File: src/rtl/fir_pkg.sv
// rtl/fir_pkg.sv - default sample widths, sample types and the shared saturating shift helper
package fir_pkg;

  localparam int IN_W  = 32;
  localparam int OUT_W = 16;

  typedef logic signed [IN_W-1:0]  sample_in_t;
  typedef logic signed [OUT_W-1:0] sample_out_t;

  // Arithmetic right shift of a sign-extended value, then clamp to the signed out_w-bit range.
  function automatic logic signed [63:0] sat_shift(input logic signed [63:0] v,
                                                   input int shift, input int out_w);
    logic signed [63:0] s;
    logic signed [63:0] hi;
    logic signed [63:0] lo;
    s  = v >>> shift;
    hi = (64'sd1 <<< (out_w - 1)) - 64'sd1;
    lo = -(64'sd1 <<< (out_w - 1));
    if (s > hi) begin
      sat_shift = hi;
    end else if (s < lo) begin
      sat_shift = lo;
    end else begin
      sat_shift = s;
    end
  endfunction

endpackage

File: src/rtl/fir_decimate_requant_if.sv
// rtl/fir_decimate_requant_if.sv - filter sample input stream and rescaled valid/ready output stream
interface fir_decimate_requant_if #(
  parameter int IN_W  = fir_pkg::IN_W,
  parameter int OUT_W = fir_pkg::OUT_W
);
  logic [IN_W-1:0]  in_sample;
  logic             in_valid;
  logic [OUT_W-1:0] out_sample;
  logic             out_valid;
  logic             out_ready;

  modport master (output in_sample, in_valid, out_ready, input out_sample, out_valid);
  modport slave  (input in_sample, in_valid, out_ready, output out_sample, out_valid);
endinterface

File: src/rtl/sample_fifo.sv
// rtl/sample_fifo.sv - first-word-fall-through FIFO with a registered head and explicit level
module sample_fifo #(
  parameter int WIDTH = 16,
  parameter int DEPTH = 8
) (
  input  logic                     clk,
  input  logic                     reset,
  input  logic                     push,
  input  logic [WIDTH-1:0]         wdata,
  output logic                     wready,
  input  logic                     ready,
  output logic [WIDTH-1:0]         head,
  output logic                     valid,
  output logic [$clog2(DEPTH):0]   level
);
  localparam int AW = $clog2(DEPTH);
  localparam logic [AW:0] LVL_ONE  = (AW+1)'(1);
  localparam logic [AW:0] LVL_FULL = (AW+1)'(DEPTH);

  logic [WIDTH-1:0] mem [DEPTH];
  logic [AW-1:0]    wr_ptr;
  logic [AW-1:0]    rd_ptr;
  logic             pop;
  logic             accept;

  assign valid  = (level != '0);
  assign pop    = valid && ready;
  // A full FIFO still accepts when the head leaves on the same edge.
  assign wready = (level != LVL_FULL) || pop;
  assign accept = push && wready;

  always_ff @(posedge clk) begin
    if (accept) begin
      mem[wr_ptr] <= wdata;
    end
  end

  always_ff @(posedge clk or posedge reset) begin
    if (reset) begin
      wr_ptr <= '0;
      rd_ptr <= '0;
      level  <= '0;
      head   <= '0;
    end else begin
      if (accept) begin
        wr_ptr <= wr_ptr + 1'b1;
      end
      if (pop) begin
        rd_ptr <= rd_ptr + 1'b1;
      end
      if (accept && !pop) begin
        level <= level + 1'b1;
      end else if (pop && !accept) begin
        level <= level - 1'b1;
      end
      // Head follows the write when the FIFO is (or becomes) empty, else the next stored entry.
      if (accept && (level == '0 || (pop && level == LVL_ONE))) begin
        head <= wdata;
      end else if (pop && level > LVL_ONE) begin
        head <= mem[rd_ptr + 1'b1];
      end
    end
  end

endmodule

File: src/rtl/fir_decimate_requant.sv
// rtl/fir_decimate_requant.sv - decimate FIR output, requantize (shift/saturate) and buffer it
// Define FIR_DEC_ROUND_EN to round half up before the shift; otherwise the shift floors.
module fir_decimate_requant #(
  parameter int IN_W  = fir_pkg::IN_W,
  parameter int OUT_W = fir_pkg::OUT_W,
  parameter int DECIM = 4,
  parameter int PHASE = 0,
  parameter int SHIFT = 16,
  parameter int DEPTH = 8,
  parameter int CNT_W = 16
) (
  input  logic                   clk,
  input  logic                   reset,
  fir_decimate_requant_if.slave  bus,
  output logic [$clog2(DEPTH):0] fifo_level,
  output logic                   overflow,
  output logic [CNT_W-1:0]       drop_count,
  input  logic                   clear_stats
);
  import fir_pkg::*;

  localparam int PH_W = (DECIM > 1) ? $clog2(DECIM) : 1;
  localparam logic [PH_W-1:0] PH_LAST = PH_W'(DECIM - 1);
  localparam logic [PH_W-1:0] PH_KEEP = PH_W'(PHASE);
`ifdef FIR_DEC_ROUND_EN
  localparam logic signed [IN_W:0] ROUND = (IN_W+1)'((SHIFT == 0) ? 0 : 1) << ((SHIFT == 0) ? 0 : SHIFT - 1);
`else
  localparam logic signed [IN_W:0] ROUND = '0;
`endif

  logic [PH_W-1:0]       phase;
  logic                  keep;
  logic signed [IN_W:0]  biased;
  logic                  s1_valid;
  logic [OUT_W-1:0]      s1_data;
  logic                  fifo_wready;
  logic                  drop;

  assign keep = bus.in_valid && (phase == PH_KEEP);
  // One guard bit keeps the rounding add from wrapping near full scale.
  assign biased = $signed({bus.in_sample[IN_W-1], bus.in_sample}) + ROUND;

  always_ff @(posedge clk or posedge reset) begin
    if (reset) begin
      phase    <= '0;
      s1_valid <= 1'b0;
      s1_data  <= '0;
    end else begin
      if (bus.in_valid) begin
        phase <= (phase == PH_LAST) ? '0 : phase + 1'b1;
      end
      s1_valid <= keep;
      if (keep) begin
        s1_data <= OUT_W'(sat_shift({{(63-IN_W){biased[IN_W]}}, biased}, SHIFT, OUT_W));
      end
    end
  end

  sample_fifo #(.WIDTH(OUT_W), .DEPTH(DEPTH)) u_fifo (
    .clk    (clk),
    .reset  (reset),
    .push   (s1_valid),
    .wdata  (s1_data),
    .wready (fifo_wready),
    .ready  (bus.out_ready),
    .head   (bus.out_sample),
    .valid  (bus.out_valid),
    .level  (fifo_level)
  );

  assign drop = s1_valid && !fifo_wready;

  always_ff @(posedge clk or posedge reset) begin
    if (reset) begin
      overflow   <= 1'b0;
      drop_count <= '0;
    end else if (clear_stats) begin
      overflow   <= drop;
      drop_count <= drop ? CNT_W'(1) : '0;
    end else if (drop) begin
      overflow <= 1'b1;
      if (drop_count != '1) begin
        drop_count <= drop_count + 1'b1;
      end
    end
  end

endmodule

File: src/flat_wrapper.sv
// flat-port wrapper written by rule: the top's interface ports become plain ports
module fir_decimate_requant_flat import fir_pkg::*;
#(
  parameter int IN_W  = fir_pkg::IN_W,
  parameter int OUT_W = fir_pkg::OUT_W,
  parameter int DECIM = 4,
  parameter int PHASE = 0,
  parameter int SHIFT = 16,
  parameter int DEPTH = 8,
  parameter int CNT_W = 16
)
  (clk, reset, fifo_level, overflow, drop_count, clear_stats, bus_in_sample, bus_in_valid, bus_out_ready, bus_out_sample, bus_out_valid);
  fir_decimate_requant_if #(.IN_W(IN_W), .OUT_W(OUT_W)) bus_i ();
  input  logic clk;
  input  logic reset;
  output logic [$clog2(DEPTH):0] fifo_level;
  output logic overflow;
  output logic [CNT_W-1:0] drop_count;
  input  logic clear_stats;
  input wire logic [$bits(bus_i.in_sample)-1:0] bus_in_sample;
  input wire logic [$bits(bus_i.in_valid)-1:0] bus_in_valid;
  input wire logic [$bits(bus_i.out_ready)-1:0] bus_out_ready;
  output wire logic [$bits(bus_i.out_sample)-1:0] bus_out_sample;
  output wire logic [$bits(bus_i.out_valid)-1:0] bus_out_valid;
  assign bus_i.in_sample = bus_in_sample;
  assign bus_i.in_valid = bus_in_valid;
  assign bus_i.out_ready = bus_out_ready;
  assign bus_out_sample = bus_i.out_sample;
  assign bus_out_valid = bus_i.out_valid;
  fir_decimate_requant #(.IN_W(IN_W), .OUT_W(OUT_W), .DECIM(DECIM), .PHASE(PHASE), .SHIFT(SHIFT), .DEPTH(DEPTH), .CNT_W(CNT_W)) u_core (.clk(clk), .reset(reset), .bus(bus_i), .fifo_level(fifo_level), .overflow(overflow), .drop_count(drop_count), .clear_stats(clear_stats));
endmodule
File: config.mk
export PLATFORM = asap7
export DESIGN_NAME = fir_decimate_requant_flat
export DESIGN_NICKNAME = d
export VERILOG_FILES = /design/src/rtl/fir_pkg.sv /design/src/rtl/fir_decimate_requant_if.sv /design/src/rtl/sample_fifo.sv /design/src/rtl/fir_decimate_requant.sv /design/src/flat_wrapper.sv
export SDC_FILE = /design/constraint.sdc
export NUM_CORES = 1
export LEC_CHECK = 0
export ABC_AREA = 1
export ABC_CLOCK_PERIOD_IN_PS = 385
export BUFFER_PORTS_ARGS = -buffer_cell BUFx4_ASAP7_75t_R
export CAP_MARGIN = 20
export CORE_MARGIN = 2.5
export CORE_UTILIZATION = 55
export CORNER = TC
export CTS_BUF_LIST = BUFx8_ASAP7_75t_R BUFx16f_ASAP7_75t_R
export DETAILED_ROUTE_END_ITERATION = 12
export PLACE_DENSITY = 0.75
export SLEW_MARGIN = 15
export SYNTH_ARGS = -nofsm -noshare
export SYNTH_HDL_FRONTEND = slang
export SYNTH_SLANG_ARGS = --single-unit
File: constraint.sdc
# times in ps, capacitances in fF
create_clock -name clk -period 385 [get_ports clk]
set_input_delay 0 -clock clk [delete_from_list [all_inputs] [get_ports clk]]
set_output_delay 0 -clock clk [all_outputs]
set_load 1 [all_outputs]
Word level (Yosys, flattened, before mapping)
Memory sizes are Yosys's and may differ from the RTL's.
Index checks and enable logic that the tools add are counted.

storage, ports and cells
  bits in registers = 62
  bits in latches = 0
  bits in writable memories = 128
  bits in read-only memories = 0
  input bits = 37
  output and inout port bits = 38
  word-level logic and storage cells = 60
  memories kept = 1

cells by class
  add/sub/neg operators = 6
  multiply operators = 0
  div/mod/pow operators = 0
  order comparisons = 3
  eq/ne operators = 4
  shift operators = 0
  muxes and demuxes = 15
  bitwise logic cells = 0
  reductions and logical operators = 22

memory list
  memory             words  bits a word  rd ports  clocked after Yosys merged registers in  wr ports  line               source
  u_core.u_fifo.mem  8      16           1         0                                        1         sample_fifo.sv:20  logic [WIDTH-1:0] mem [DEPTH];

operator list
  kind                   count
  $mux 16                7
  $add 16x1->16 const B  1
  $gt 16x16->1 const B   1
  $lt 16x16->1 const B   1
  $ne 16x16->1 const B   1
  $logic_and 1x1->1      9
  $mux 4                 2
  $reduce_bool 2->1      4
  $add 3x1->3 const B    2
  $mux 1                 5
  $add 4x1->4 const B    1
  $eq 4x1->1 const B     1
  $gt 4x1->1 const B     1
  $logic_not 4->1        1
  $ne 4x4->1 const B     1
  $reduce_bool 4->1      1
  $sub 4x1->4 const B    1
  $logic_not 1->1        3
  $add 2x1->2 const B    1
  $eq 2x2->1 const B     1
  $logic_not 2->1        1
  $logic_or 1x1->1       2
  $mux 2                 1
  $reduce_and 2->1       1

Logic depth before layout (Yosys ltp)
  word-level depth = 8
  depth in mapped cells = 10
  gate-level depth less buffers = 7

Cells and area by module
A second synthesis with hierarchy kept.

unflattened totals
  cell total of the unflattened synthesis = 1233
  area total of the unflattened synthesis = 155.846 um2

by module, submodules not included
  module                instances  cells an instance  area an instance (um2)  seq. area each (um2)
  sample_fifo           1          997                125.067                 47.181
  fir_decimate_requant  1          236                30.778                  13.647

Least setup slack after synthesis
No wires, ideal clock.

  kind = reg-to-reg
  from = register u_core.u_fifo.level[0]
  to = register u_core.drop_count[13]
  data arrival time = 253.5 ps
  setup slack = 103.6 ps
  cell stages (with the launch flop) = 9
  path through = DFFASRHQNx1 > BUFx6f > NAND2x2 > NOR2x2 > NAND3x1 > INVx3 > NAND2x1 > NAND2x1 > AOI21x1

between the ends
  longest elaborated chain between the ends = 7
  elaborated cells on any way between the ends = 8
  those cells by class = 1 x eq/ne; 7 x reduce/logical

RTL lines
  what                                  line                        source
  from (decl)                           sample_fifo.sv:14           output logic [$clog2(DEPTH):0] level
  from (signal assigned)                sample_fifo.sv:52           level <= level + 1'b1;
  from (signal assigned)                sample_fifo.sv:54           level <= level - 1'b1;
  $reduce_bool 4->1                     sample_fifo.sv:26           assign valid = (level != '0);
  $logic_and 1x1->1                     sample_fifo.sv:27           assign pop = valid && ready;
  $logic_or 1x1->1 *                    sample_fifo.sv:29           assign wready = (level != LVL_FULL) || pop;
  $logic_not 1->1 *                     fir_decimate_requant.sv:71  assign drop = s1_valid && !fifo_wready;
  $logic_and 1x1->1 *                   fir_decimate_requant.sv:71
  $reduce_bool 2->1 (no source line) *  n/a
  $reduce_and 2->1 (no source line) *   n/a
  to (signal assigned)                  fir_decimate_requant.sv:79  drop_count <= drop ? CNT_W'(1) : '0;
  to (signal assigned)                  fir_decimate_requant.sv:83  drop_count <= drop_count + 1'b1;
  to (decl)                             fir_decimate_requant.sv:17  output logic [CNT_W-1:0] drop_count,

Every way passes the cells marked *; elsewhere a longest branch is shown, timed or not.
A chain may end at the register's enable or synchronous reset.

Final worst setup path
  from = register u_core.u_fifo.level[1]
  to = memory u_core.u_fifo.mem[0][7]

between the ends
  longest elaborated chain between the ends = 6
  elaborated cells on any way between the ends = 7
  those cells by class = 1 x eq/ne; 2 x mux; 4 x reduce/logical

RTL lines
  what                            line               source
  $reduce_bool 4->1               sample_fifo.sv:26
  $logic_and 1x1->1               sample_fifo.sv:27
  $logic_or 1x1->1 *              sample_fifo.sv:29
  $logic_and 1x1->1 *             sample_fifo.sv:30  assign accept = push && wready;
  $mux 1 *                        sample_fifo.sv:33  if (accept) begin
  $mux 1 (implied by the code) *  sample_fifo.sv:34  mem[wr_ptr] <= wdata;
  to (decl)                       sample_fifo.sv:20

Marked as above.

==> flow_metrics.tcl <==
set metrics [dict create \
    clkLatencyLatePin_ps 81 \
    worst_setup_path_start_kind "flop" \
    final_cell_mix "NAND2x1, NOR2x1, AO21x1" \
    cts_buffer_depth 2 \
    clk_pin_slew_ps 16 \
    min_period_ps 353 \
    avgSynthCellArea_um2 0.127 \
    power_leakage_nw 130 \
    power_mw 3.69 \
    synth_fa_ha_area_share_pct 0 \
    layout_commonest_cell "NAND2x1" \
    die_y_um 21.7 \
    netlist_area_um2 153 \
    synth_xor_area_share_pct 1.99 \
    numCtsBuffers 17 \
    placed_cells 1393 \
    power.share.clock_pct 16.3 \
    ctsResizeCount 0 \
    arrival_ps 416 \
    synth-async-reset-ratio_pct 32.6 \
    dp_hpwl_um 2120 \
    drc 0 \
    synth_comb_area_leader "simple AND/OR/NAND/NOR gates" \
    synth-simple-area-share_pct 29.4 \
    cts_tree "built" \
    critPathRequiredTime_ps 449 \
    yosys_warnings 1 \
    hold_path_class "primary input to flop" \
    use_m2_pct 19.5 \
    ys_types 31 \
    crit_slowest_cell "DFFASRHQNx1" \
    drt-wirelength-per-cell_um 2.12 \
    cpPeakStageDelay_ps 92 \
    htreeDepth 4 \
    layout_setup_ws_ps 32.4 \
    cts.sinks 190 \
    p_int_mw 2.13 \
    worstSetupEndpointType "flop" \
    seqPwrFrac_pct 35.4 \
    synth_top_flop_cell "DFFHQNx1" \
    critPathBufInv 1 \
    ff2ff_setup_slack_ps 32 \
    routed_via_density 6.93 \
    fmax_mhz 2840 \
    start_util_pct 55.9 \
    grt_util_m3_pct 16.2 \
    rr_endpoint "u_core.u_fifo.mem[0][7]" \
    ant_nets 0 \
    ys_seq_area_share_pct 39.7 \
    final_layout_size_suffix_gt1_share_pct 17.6 \
    ctsRootBufferMaster "BUFx8" \
    drv_slew 0 \
    synth_top_cell_by_area "DFFHQNx1" \
    worst_pin_slew_ps 233 \
    postPlaceCellArea_um2 161 \
    finClkSkew_ps 7.64 \
    maxCapViolCount 0 \
    setup_viol 0 \
    io_buffer_count 58 \
    switching_share_pct 42.2 \
    power_frac_comb_pct 48.3 \
    grt_pass1_wl_um 4960 \
    critPathKind "flop to flop" \
    p_sw_mw 1.56 \
    synth_top_area_share_pct 24.4 \
    grt_pass1_vias 9356 \
    synthesis.instances 1211 \
    core_area_um2 274 \
    dr.pass1.iters 4 \
    synth_compound_gate_area_share_pct 20.2 \
    rr_startpoint "u_core.u_fifo.level[1]" \
    fin_area_um2 174 \
    dieArea_um2 471 \
    final_cell_count_no_fill 1501 \
    cts_setup_buffers 0 \
    place.gp.congestion 0.553 \
    r2r_cells 7 \
    outcome "finished clean" \
    yosys-top-cells-area "DFFHQNx1, DFFASRHQNx1, NAND2x1" \
    worst_path_most_repeated_cell "NAND2x2" \
    hold_violations 0 \
    ctsHoldBuffers 76 \
    hold_depth 6 \
    hold_start "bus_out_ready" \
    crit_chain "NAND2x2, NOR2x2, AOI21x1, NAND2x2, BUFx3, OR3x1, NAND2x1" \
    top_usage_layer "M2" \
    place_ws_ps 37.2 \
    hold_end "u_core.u_fifo.head[5]" \
    ir_drop_uv 12500 \
    die_w_um 21.7 \
    fin_crit_sh_pct 91.6 \
    nets 1403 \
    use_m4_pct 2.21 \
    wirelength_um 3180 \
    track_usage_pct 8.06 \
    gr-total-overflow 0 \
    power_density_nw_per_um2 21200 \
    num_io_pins 75 \
    grt_max_degree 63 \
    fp-row-count 61 \
    area_growth_pct 13.7 \
    crit_fanout 48 \
    antenna_cells 0 \
    relSlewSlack_pct 27.1 \
    drt-initial-drc-count 243 \
    vias 10395 \
    fin_tns_setup_ps 0 \
    rsz0062_at_grt "false" \
    path_delay_family "simple AND/OR/NAND/NOR gates" \
    ys_seq_elements 190 \
]
## final cells by class
class | instances | area [um2]
fill | 1338 | 99.7
multi-input combinational | 803 | 79.2
sequential | 190 | 60.8
timing repair buffer | 168 | 14.8
clock buffer | 20 | 6.12
inverter | 124 | 5.61
tap | 122 | 3.56
tie | 62 | 2.71
clock inverter | 12 | 1.40
## tightest hold or removal path: stages
cell and delay [ps]:
BUFx2 15, BUFx4 27, AOI21x1 10, AOI21x1 24, OAI21x1 15, OAI21x1 9
## cell usage after synthesis, types with 5 or more instances
library cell	n
BUFx2	71
DFFASRHQNx1	62
OAI21x1	80
XOR2x2	18
BUFx6f	5
AOI21x1	52
NOR3x1	11
INVx1	116
AOI22x1	15
BUFx3	9
DFFHQNx1	128
NAND2x1	171
AO21x1	150
BUFx4f	8
OR3x1	98
NAND3x1	21
AND2x2	7
NOR2x1	162
INVx2	5
## power by group through the flow
| stage | clock (mW) | combinational (mW) | sequential [mW] |
|---|---|---|---|
| after global placement | 0 | 1.72 | 1.32 |
| after global routing | 0.621 | 1.88 | 1.33 |
| after detailed placement | 0 | 1.74 | 1.32 |
| final | 0.601 | 1.78 | 1.31 |
| after CTS | 0.604 | 1.79 | 1.31 |
| after floorplan | 0 | 1.61 | 1.22 |
## flip-flops by register name (all words and copies together) (netlist names)
name and cells:
u_core.u_fifo.mem 128, u_core.drop_count 16, u_core.s1_data 16, u_core.u_fifo.head 16, u_core.u_fifo.level 4, u_core.u_fifo.rd_ptr 3, u_core.u_fifo.wr_ptr 3, u_core.phase 2
u_core.overflow 1, u_core.s1_valid 1
## through the flow
stage / hold slack [ps] / util (%)
global route: 10.8 / 63.6
finish: 12.6 / 63.6
detailed placement: 30.0 / 58.8
CTS: 7.13 / 63.6
global placement: 29.9 / 58.8
floorplan: 7.90 / -
## cell families (layout without fill, tap and decap cells)
| logic type | after synthesis | after routing |
|---|---|---|
| buffers and inverters | 217 | 324 |
| DFF | 190 | 190 |
| and+or+nand+nor | 485 | 485 |
| xor gates and xnor gates | 19 | 19 |
| AOI/OAI and AO/OA | 299 | 299 |
| other | 1 | 62 |
## how the worst max path moves through the flow
stage                                 startpoint                       end  slack (ps)  cells after the start
after floorplan           u_core.u_fifo.level[0]     u_core.drop_count[13]         104                      8
after global placement    u_core.u_fifo.level[1]  u_core.u_fifo.mem[6][12]          41                      7
after detailed placement  u_core.u_fifo.level[1]  u_core.u_fifo.mem[4][12]          37                      7
after CTS                 u_core.u_fifo.level[1]   u_core.u_fifo.mem[0][7]          38                      7
after global routing      u_core.u_fifo.level[1]   u_core.u_fifo.mem[0][7]          20                      7
final                     u_core.u_fifo.level[1]   u_core.u_fifo.mem[0][7]          32                      7
## layer usage
layer | wire [um] | share of wire (%)
M2 | 1270 | 40
M3 | 1560 | 49
M4 | 309 | 9.7
M5 | 35 | 1.1
M6 | 0 | 0
M7 | 0 | 0
Note: power is estimated with default switching activity, not from simulation.
